===== config.mk =====
export PLATFORM = asap7
export DESIGN_NAME = dadd_sink_buf_flat
export DESIGN_NICKNAME = d
export VERILOG_FILES = /design/src/rtl/dadd_sink_buf_if.sv /design/src/rtl/dadd_sink_buf.sv /design/src/flat_wrapper.sv
export SDC_FILE = /design/constraint.sdc
export NUM_CORES = 1
export LEC_CHECK = 0
export BUFFER_PORTS_ARGS = -buffer_cell BUFx3_ASAP7_75t_R
export CORE_MARGIN = 1
export CORE_UTILIZATION = 40
export CORNER = TC
export CTS_CLUSTER_SIZE = 40
export DETAILED_ROUTE_END_ITERATION = 10
export PLACE_DENSITY = 0.54
export SLEW_MARGIN = 20
export SYNTH_ARGS = -nofsm -noshare
export SYNTH_HDL_FRONTEND = slang
export SYNTH_SLANG_ARGS = --single-unit

===== constraint.sdc =====
# times in ps, capacitances in fF
create_clock -name clk -period 670 [get_ports clk]
set_clock_uncertainty 5 [all_clocks]
set_input_delay 201 -clock clk [delete_from_list [all_inputs] [get_ports clk]]
set_output_delay 201 -clock clk [all_outputs]
set_load 0.5 [all_outputs]

===== src/rtl/dadd_sink_buf_if.sv =====
// Beat bus for dadd_sink_buf: the dadd result input plus the valid/ready forward port.
// The slave modport is the buffer's view and the master modport is the producer/consumer side.
interface dadd_sink_buf_if #(
    parameter int DW = 32,
    parameter int AW = 32
);
    logic          dadd_out_en;
    logic [AW-1:0] dadd_out_addr;
    logic [DW-1:0] dadd_out;
    logic          fwd_valid;
    logic          fwd_ready;
    logic [AW-1:0] fwd_addr;
    logic [DW-1:0] fwd_data;

    modport slave (
        input  dadd_out_en, dadd_out_addr, dadd_out, fwd_ready,
        output fwd_valid, fwd_addr, fwd_data
    );

    modport master (
        output dadd_out_en, dadd_out_addr, dadd_out, fwd_ready,
        input  fwd_valid, fwd_addr, fwd_data
    );
endinterface


===== src/rtl/dadd_sink_buf.sv =====
// FWFT receive buffer decoupling the non-stallable dadd output from a back-pressuring consumer.
// Optional macro DADD_SINK_BUF_DROP_CNT_EN adds a saturating 16-bit drop counter output.
module dadd_sink_buf #(
    parameter int DEPTH = 8,
    parameter int DW    = 32,
    parameter int AW    = 32
) (
    input  logic                   clk,
    input  logic                   rst_n,
    dadd_sink_buf_if.slave         bus,
    input  logic                   ovf_clr,
    output logic [$clog2(DEPTH):0] buf_count,
    output logic                   buf_full,
    output logic                   ovf_flag
`ifdef DADD_SINK_BUF_DROP_CNT_EN
    ,
    output logic [15:0]            drop_cnt
`endif
);
    localparam int PW = $clog2(DEPTH);
    localparam int CW = PW + 1;
    localparam int EW = AW + DW;

    logic [EW-1:0] mem [DEPTH];
    logic [PW-1:0] wp;
    logic [PW-1:0] rp;
    logic          push;
    logic          pop;
    logic          drop;

    assign buf_full      = (buf_count == CW'(DEPTH));
    assign bus.fwd_valid = (buf_count != '0);
    assign bus.fwd_addr  = mem[rp][EW-1:DW];
    assign bus.fwd_data  = mem[rp][DW-1:0];

    // A full buffer still accepts a beat when the head leaves in the same cycle.
    assign pop  = bus.fwd_valid && bus.fwd_ready;
    assign push = bus.dadd_out_en && (!buf_full || pop);
    assign drop = bus.dadd_out_en && buf_full && !pop;

    always_ff @(posedge clk or negedge rst_n) begin
        if (!rst_n) begin
            for (int i = 0; i < DEPTH; i++) begin
                mem[i] <= '0;
            end
            wp <= '0;
        end else if (push) begin
            mem[wp] <= {bus.dadd_out_addr, bus.dadd_out};
            wp      <= wp + 1'b1;
        end
    end

    always_ff @(posedge clk or negedge rst_n) begin
        if (!rst_n) begin
            rp        <= '0;
            buf_count <= '0;
        end else begin
            if (pop) begin
                rp <= rp + 1'b1;
            end
            case ({push, pop})
                2'b10:   buf_count <= buf_count + 1'b1;
                2'b01:   buf_count <= buf_count - 1'b1;
                default: buf_count <= buf_count;
            endcase
        end
    end

    // A drop in the same cycle as ovf_clr keeps the flag set.
    always_ff @(posedge clk or negedge rst_n) begin
        if (!rst_n) begin
            ovf_flag <= 1'b0;
        end else if (drop) begin
            ovf_flag <= 1'b1;
        end else if (ovf_clr) begin
            ovf_flag <= 1'b0;
        end
    end

`ifdef DADD_SINK_BUF_DROP_CNT_EN
    always_ff @(posedge clk or negedge rst_n) begin
        if (!rst_n) begin
            drop_cnt <= '0;
        end else if (drop) begin
            if (ovf_clr) begin
                drop_cnt <= 16'd1;
            end else if (drop_cnt != 16'hFFFF) begin
                drop_cnt <= drop_cnt + 16'd1;
            end
        end else if (ovf_clr) begin
            drop_cnt <= '0;
        end
    end
`endif

endmodule


===== src/flat_wrapper.sv =====
// flat-port wrapper written by rule: the top's interface ports become plain ports
module dadd_sink_buf_flat 
#(
    parameter int DEPTH = 8,
    parameter int DW    = 32,
    parameter int AW    = 32
)
  (clk, rst_n, ovf_clr, buf_count, buf_full, ovf_flag, bus_dadd_out_en, bus_dadd_out_addr, bus_dadd_out, bus_fwd_ready, bus_fwd_valid, bus_fwd_addr, bus_fwd_data);
  dadd_sink_buf_if #(.DW(DW), .AW(AW)) bus_i ();
  input  logic clk;
  input  logic rst_n;
  input  logic ovf_clr;
  output logic [$clog2(DEPTH):0] buf_count;
  output logic buf_full;
  output logic ovf_flag;
  input wire logic [$bits(bus_i.dadd_out_en)-1:0] bus_dadd_out_en;
  input wire logic [$bits(bus_i.dadd_out_addr)-1:0] bus_dadd_out_addr;
  input wire logic [$bits(bus_i.dadd_out)-1:0] bus_dadd_out;
  input wire logic [$bits(bus_i.fwd_ready)-1:0] bus_fwd_ready;
  output wire logic [$bits(bus_i.fwd_valid)-1:0] bus_fwd_valid;
  output wire logic [$bits(bus_i.fwd_addr)-1:0] bus_fwd_addr;
  output wire logic [$bits(bus_i.fwd_data)-1:0] bus_fwd_data;
  assign bus_i.dadd_out_en = bus_dadd_out_en;
  assign bus_i.dadd_out_addr = bus_dadd_out_addr;
  assign bus_i.dadd_out = bus_dadd_out;
  assign bus_i.fwd_ready = bus_fwd_ready;
  assign bus_fwd_valid = bus_i.fwd_valid;
  assign bus_fwd_addr = bus_i.fwd_addr;
  assign bus_fwd_data = bus_i.fwd_data;
  dadd_sink_buf #(.DEPTH(DEPTH), .DW(DW), .AW(AW)) u_core (.clk(clk), .rst_n(rst_n), .bus(bus_i), .ovf_clr(ovf_clr), .buf_count(buf_count), .buf_full(buf_full), .ovf_flag(ovf_flag));
endmodule

# After elaboration in Yosys (flattened, before gate mapping)
# Cells that the tools add are included.
# classes
n_addsub,4
n_reduce_logical,11
n_lt_le_gt_ge,3
mux,9
bitwise_logic,2
n_eq_ne,3
# ops
operator,count
$bwmux W512,1
$bmux W64 S3,1
$demux W64 S3,1
$mux W64,3
$ge A4 B4 Y1 const B,2
$not A3 Y4,2
$pmux W4 S2,1
$add A3 B1 Y3 const B,2
$logic_and A1 B1 Y1,5
$add A4 B1 Y4 const B,1
$eq A4 B4 Y1 const B,1
$lt A4 B1 Y1 const B,1
$reduce_bool A2 Y1,2
$reduce_bool A4 Y1,1
$sub A4 B1 Y4 const B,1
$eq A2 B1 Y1 const B,1
$eq A2 B2 Y1 const B,1
$logic_not A1 Y1,2
$mux W1,2
$logic_or A1 B1 Y1,1
# word_totals
inputBits,69
reg_bits,523
output_inout_bits,71
wordCells,44

# Depth between registers and ports, before layout
# Gate-level depths: netlist of run 1.
# logic_depth
ltp_word,6
mapped_depth,9
depth_no_buf,8

# Worst setup path before layout of run 1
# Ideal clock, no wire load.
# synth_timing
path_kind,register -> output
from,register u_core.rp[0]
to,output bus_fwd_addr[10]
path_buffers,3
setup_slack_ps,221.6
arrival_ps,242.4
required_time_ps,464.0
path_stages_with_launch,8
path_cell_list,DFFASRHQNx1 BUFx2 BUFx2 BUFx2 NAND2x1 OA211x2 OR3x1 OA21x2
# synth_via
elab_chain_len,4
# synth_lines
element,line,text
"start, declared",dadd_sink_buf.sv:26,logic [PW-1:0] rp;
"start signal, assigned",dadd_sink_buf.sv:59,rp <= rp + 1'b1;
$not A3 Y4 (implied by the code),dadd_sink_buf.sv:33,assign bus.fwd_addr = mem[rp][EW-1:DW];
$bmux W64 S3,dadd_sink_buf.sv:33,
$mux W64 (implied by the code) (2 in a row),dadd_sink_buf.sv:33,
"end, declared",flat_wrapper.sv:21,output wire logic [$bits(bus_i.fwd_addr)-1:0] bus_fwd_addr;
# Every way passes these cells. The select of a mux whose other input is x is not followed.

# Worst setup path in the final report of run 1
# layout_timing
from,register u_core.rp[0]
to,output bus_fwd_addr[4]
# The elaborated chain is that of the path after synthesis.

==> results of run 1 <==
==> state kept, by name (all words and copies together) (netlist names) <==
signal / cells
u_core.ovf_flag: 1
u_core.buf_count: 4
u_core.rp: 3
u_core.mem: 512
u_core.wp: 3
==> synth_stat cells, types with 3 or more instances <==
| library cell | n | area (sq um) |
|---|---|---|
| BUFx12f | 3 | 0.787 |
| AO21x2 | 52 | 5.31 |
| BUFx6f | 21 | 3.06 |
| AND3x1 | 139 | 12.2 |
| BUFx4f | 12 | 1.40 |
| INVx1 | 281 | 12.3 |
| OR3x1 | 66 | 5.77 |
| BUFx2 | 218 | 15.9 |
| AND4x1 | 69 | 7.04 |
| NOR2x1 | 66 | 5.77 |
| OA21x2 | 124 | 12.7 |
| OAI21x1 | 11 | 1.28 |
| OA211x2 | 196 | 22.9 |
| OR4x1 | 4 | 0.408 |
| AND2x2 | 7 | 0.612 |
| OR2x2 | 12 | 1.05 |
| AOI21x1 | 247 | 28.8 |
| AND2x4 | 3 | 0.437 |
| BUFx3 | 12 | 1.05 |
| AO21x1 | 526 | 46.0 |
| XNOR2x2 | 5 | 0.802 |
| DFFASRHQNx1 | 523 | 198 |
| NAND2x1 | 252 | 22.0 |
==> worst register-to-register path, stage delays in order, from the launching register on <==
cell	delay, ps
DFFASRHQNx1	82
INVx3	75
AND2x2	113
AND2x4	106
AO21x1	50
==> metrics by stage <==
step | worst slack (ps) | util [%] | hold WS (ps) | cells
final | 14.8 | 44.8 | 64.0 | 3663
after global routing | 0.368 | 44.8 | 64.8 | 3663
after CTS | 3.51 | 44.6 | 64.2 | 3655
after detailed placement | 112 | 43.3 | 64.2 | 3599
after global placement | 117 | 43.3 | 64.1 | 3599
after floorplan | 222 | - | 62.2 | 3383
==> path summary, 6_finish.rpt <==
check,slack (ps),to,cells after the start
max in group asynchronous,340,u_core.mem[198],4
hold reg to reg,64,u_core.ovf_flag,2
min in group asynchronous,80,u_core.mem[470],1
setup / recovery,15,bus_fwd_addr[4],5
hold / removal,64,u_core.ovf_flag,2
setup reg to reg,214,u_core.mem[168],4
==> layout make-up <==
type	instances	area [sq um]
Clock buffer	49	12.6
Clock inverter	7	0.539
Fill cell	5027	556
Inverter	281	12.4
Multi-Input combinational cell	1790	175
Sequential cell	523	198
Tap cell	293	8.54
Tie cell	523	22.9
Timing Repair Buffer	197	20.6
==> timing repair <==
item | in CTS | in global routing
pin swaps | 3 | 5
resized for setup | 1 | 0
setup endpoints to repair | 5 | 24
setup buffers | 0 | 5
==> report_power, final <==
part           switching (mW)  internal [mW]
combinational            1.44           1.40
clock                   0.337          0.395
sequential              0.315           1.54
total                    2.09           3.33
==> cell families after synthesis <==
kind of cell	after synthesis	synth area share, %
flops	523	48.6
buf+inv	547	8.46
simple gates	624	13.8
compound gates	1159	28.8
xor+xnor	6	0.236
fa+ha+maj	1	0.0501
other cells	1	0.0107
==> metal layers <==
| metal | up-vias | GRT usage, % | part of all wire (%) |
|---|---|---|---|
| M3 | 1974 | 23.7 | 51 |
| M5 | 0 | 1.68 | 2.3 |
| M4 | 177 | 1.61 | 8.9 |
| M2 | 17600 | 27.1 | 38 |
| M1 | 10200 | - | - |
| M7 | - | 0 | 0 |
| M6 | 0 | 0 | 0 |
==> metrics.yaml, run 1 <==
worst_setup_path:
  cp_num_buf_inv: 2
  cp_slowest_cell: "DFFASRHQNx1"
  cpPeakStageDelay_ps: 90
  worstPathRequired_ps: 464
  critPathTopFamily: "compound AO/OA/AOI/OAI gates"
  crit_start: "u_core.rp[0]"
  crit_chain: "BUFx24 -> OA211x2 -> AO21x1 -> OA21x2 -> BUFx3"
  cp-end-kind: "output port"
  start_kind: "flip-flop"
  worstPathArrival_ps: 449
  cp_max_fo: 111
  r2r_start: "u_core.wp[2]"
  worstSetupPathType: "reg2out"
synthesis:
  synth_seq_area_share_pct: 48.6
  synthCells: 2861
  syn_area_sq_um: 408
  ys_ff_latch: 523
  ys_types: 33
  async_flop_share_pct: 100
  avgSynthCellArea_sq_um: 0.143
  ys.flop_type: "DFFASRHQNx1"
  yosysWarnings: 1
final_layout:
  num-nets-final: 3416
  mostFrequentLayoutCells: "526 x AO21x1, 523 x DFFASRHQNx1, 523 x TIEHIx1"
  num_antenna_cells: 0
  syn2layout_area_growth_pct: 10.5
  final_common_cell: "AO21x1"
  final_area_sq_um: 451
  layout-drive-gt1-share_pct: 19.6
clock_network:
  ctsHoldBuffers: 0
  numCtsBuffers: 30
  max-clock-path-buffers: 3
  clock-sinks: 523
  htree_levels: 1
  cts_tree: "built"
  clkTransAtPathRegs_ps: 19
  clk_latency_ps: 105
  cts_root_buf: "BUFx8"
timing:
  finalSetupViolations: 0
  fin_crit_ps: 655
  hold_viol_final: 0
  period_share_pct: 97.8
  rsz0062_at_grt: "false"
  slew_headroom_pct: 25.6
  worstMarginPinSlew_ps: 238
  tns_ps: 0
  slew_violations: 0
  fmax_mhz: 1530
routing:
  viasPerCell: 8.18
  m2_length_um: 4190
  drt_iter0_markers: 628
  drt_wl_total_um: 11000
  first_pass_iters: 5
  wl_per_cell_um: 2.99
  route.detailed.drc: 0
  ant_nets: 0
  wl_m4_um: 975
  via_count: 30000
  route.m3.wl_um: 5540
global_routing:
  grt_pass1_vias: 26600
  grt_max_degree: 127
  grt_overflow: 0
  grt_first_pass_wirelength_um: 16200
  grt.total_usage_pct: 11.1
hold_path:
  hp-class: "reg2reg"
  min_from: "u_core.ovf_flag"
power_and_ir_drop:
  ir_drop_uv: 6070
  power_mw: 5.43
  leakagePower_nw: 281
  power.density_mw_per_mm2: 12000
die:
  fp.dieH_um: 33.9
  die_area_sq_mm: 0.00115
  row_count: 117
  fp.dieW_um: 33.9
  start_util_pct: 40.5
  coreArea_sq_mm: 0.00101
  num_io_pins: 140
status:
  status: "finished clean"
placed_design:
  dp_hpwl_um: 5820
  io_buffers: 139
  gp_congestion: 0.543
  placed_area_sq_um: 436
run:
  cap_violations: 0
No activity file was read; power rests on OpenSTA's default activity.
==> run 2: changes to the inputs <==
==> constraint.sdc (replaced) <==
# times in ps, capacitances in fF
create_clock -name clk -period 745 [get_ports clk]
set_clock_uncertainty 5 [all_clocks]
set_input_delay 223.5 -clock clk [delete_from_list [all_inputs] [get_ports clk]]
set_output_delay 223.5 -clock clk [all_outputs]
set_load 2 [all_outputs]
==> run 2 against run 1 <==
Sequential power fell by 10%. Largest power group unchanged. Clock-buffer cell count rose by 3. Wire length rose by 2.8%. Worst setup slack got worse by 100 ps. The run now ends with slew limit, setup timing unresolved. Total power fell by 8.0%. Critical path depth did not move. Utilization rose by 0.059 points.
==> metrics.yaml, run 2 (synthesis gave the netlist of run 1 again) <==
status:
  status: "finished with violations"  # was finished clean
  violations: "slew limit, setup timing"
global_routing:
  grt_overflow: 0  # unchanged
  grt_max_degree: 296  # was 127
  grt.total_usage_pct: 11.3  # was 11.1%
  grt-busiest-layer: "M2"  # unchanged
  grt_pass1_vias: 26800  # was 26600
  grt_first_pass_wirelength_um: 16400  # was 16200 um
  m2_usage_pct: 27.6  # was 27.1%
  globalRoutem4Util_pct: 1.54  # was 1.61%
  grtUsagem3_pct: 24.2  # was 23.7%
die:
  die_area_sq_mm: 0.00115  # unchanged
  coreArea_sq_mm: 0.00101  # unchanged
  fp.dieH_um: 33.9  # unchanged
  start_util_pct: 40.5  # unchanged
  num_io_pins: 140  # unchanged
  row_count: 117  # unchanged
  fp.dieW_um: 33.9  # unchanged
timing:
  timing.hold.ws_ps: 64.1  # was 64.0 ps
  fin_crit_ps: 835
  slew_violations: 120  # was 0
  worstMarginPinSlew_ps: 499  # was 238 ps
  fmax_mhz: 1200
  finalSetupViolations: 29  # was 0
  rsz0062_at_grt: "false"  # unchanged
  period_share_pct: 112
  slew_headroom_pct: -56.1  # was 25.6%
  hold_viol_final: 0  # unchanged
  fin_ws_ps: -90.0  # was 14.8 ps
final_layout:
  mostFrequentLayoutCells: "526 x AO21x1, 523 x DFFASRHQNx1, 523 x TIEHIx1"  # unchanged
  n_fill_cell: 5097  # was 5027
  num_antenna_cells: 0  # unchanged
  layout-drive-gt1-share_pct: 19.4  # was 19.6%
  num-nets-final: 3409  # was 3416
  top_register: "u_core.mem"  # unchanged
  syn2layout_area_growth_pct: 10.7  # was 10.5%
  final_common_cell: "AO21x1"  # unchanged
  top_regs: "u_core.mem: 512 flops, u_core.buf_count: 4 flops"  # unchanged
  largest_register_ff_count: 512  # unchanged
power_and_ir_drop:
  p_switching_mw: 1.97  # was 2.09 mW
  ir_drop_uv: 8570  # was 6070 uV
  seqPwrFrac_pct: 33.5  # was 34.2%
  p_sw_share_pct: 39.4  # was 38.6%
  leakagePower_nw: 282  # was 281 nW
  power_frac_clock_pct: 13.1  # was 13.5%
  internal_power_mw: 3.03  # was 3.33 mW
  power.share.combinational_pct: 53.4  # was 52.3%
  power.density_mw_per_mm2: 11100  # was 12000 mW/mm^2
  power_mw: 4.99  # was 5.43 mW
clock_network:
  clk_latency_ps: 105  # about the same
  numCtsBuffers: 31  # was 30
  clkTransAtPathRegs_ps: 17  # was 19 ps
  cts_root_buf: "BUFx8"  # unchanged
  max-clock-path-buffers: 3  # unchanged
  htree_levels: 1  # unchanged
  cts_tree: "built"  # unchanged
  clock-sinks: 523  # unchanged
routing:
  via_count: 30200  # was 30000
  viasPerCell: 8.26  # was 8.18
  first_pass_iters: 4  # was 5
  drt_wl_total_um: 11300  # was 11000 um
  drt_iter0_markers: 586  # was 628
  route.detailed.drc: 0  # unchanged
  ant_nets: 0  # unchanged
  wl_per_cell_um: 3.08  # was 2.99 um
worst_setup_path:
  worstSetupPathType: "reg2out"  # unchanged
  start_kind: "flip-flop"  # unchanged
  worstPathRequired_ps: 517  # was 464 ps
  cp_num_buf_inv: 2  # unchanged
  cpPeakStageDelay_ps: 147  # was 90 ps
  cp-end-kind: "output port"  # unchanged
  critPathTopFamily: "compound AO/OA/AOI/OAI gates"  # unchanged
  worstPathArrival_ps: 606  # was 449 ps
  cp_max_fo: 295  # was 111
  crit_chain: "BUFx24 -> OA211x2 -> AO21x1 -> OA21x2 -> BUFx3"  # unchanged
  cp_slowest_cell: "OA211x2"  # was DFFASRHQNx1
placed_design:
  place_ws_ps: 141  # was 112 ps
  gp_congestion: 0.550  # was 0.543
  io_buffers: 139  # unchanged
  dp_hpwl_um: 5590  # was 5820 um
hold_path:
  hp-class: "reg2reg"  # unchanged
run:
  cap_violations: 0  # unchanged
## run 2: repair_timing
item,4_1_cts,5_1_grt
resized for setup,0,1
setup endpoints to repair,0,36
hold buffers,0,0
setup buffers,0,2
hold endpoints to repair,0,0
## run 2: cell type report
type                            instances  area, sq um  area share [%]
Sequential cell                       523          198            43.9
Multi-Input combinational cell       1790          175            38.8
Tie cell                              523         22.9            5.07
Timing Repair Buffer                  189         21.2            4.70
Clock buffer                           52         12.6            2.79
Inverter                              281         12.4            2.74
Tap cell                              293         8.54            1.89
Clock inverter                          4        0.539           0.120
## run 2: worst paths after layout
kind | start | to | slack, ps | cells after the start
max | u_core.rp[0] | bus_fwd_data[7] | -90 | 5
min | u_core.ovf_flag | u_core.ovf_flag | 64 | 2
max reg2reg | u_core.wp[2] | u_core.mem[187] | 262 | 4
min reg2reg | u_core.ovf_flag | u_core.ovf_flag | 64 | 2
max in group asynchronous | rst_n | u_core.mem[178] | 378 | 4
min in group asynchronous | rst_n | u_core.mem[149] | 117 | 1
## run 2: power groups by stage
stage / sequential, mW / clock [mW] / combinational (mW)
floorplan: 1.65 / 0 / 2.17
global placement: 1.69 / 0 / 2.58
detailed placement: 1.69 / 0 / 2.60
CTS: 1.67 / 0.661 / 2.61
global route: 1.70 / 0.685 / 2.77
finish: 1.67 / 0.655 / 2.66
## run 2: metal layers
metal	wire length (um)	share of wire (%)
M7	0	0
M6	0	0
M5	221	2.0
M4	975	8.7
M3	5670	50
M2	4390	39
## run 2: metrics by stage
| stage | instance area [sq um] | TNS [ps] | utilization [%] | std cells |
|---|---|---|---|---|
| 4_1_cts | 448 | 0 | 44.5 | 3643 |
| 3_5_place_dp | 435 | 0 | 43.2 | 3587 |
| 6_report | 451 | -1211 | 44.8 | 3655 |
| 5_1_grt | 451 | 0 | 44.8 | 3655 |
| 2_1_floorplan | 431 | 0 | - | 3383 |
| 3_3_place_gp | 435 | 0 | 43.2 | 3587 |
## run 2: worst register-to-register path, delay by kind of cell (launching register included)
kind                   cells  stage delay, ps
buffers and inverters      1              90
flip-flops                 1              83
AO/OA/AOI/OAI              1              54
AND/OR/NAND/NOR            2             228
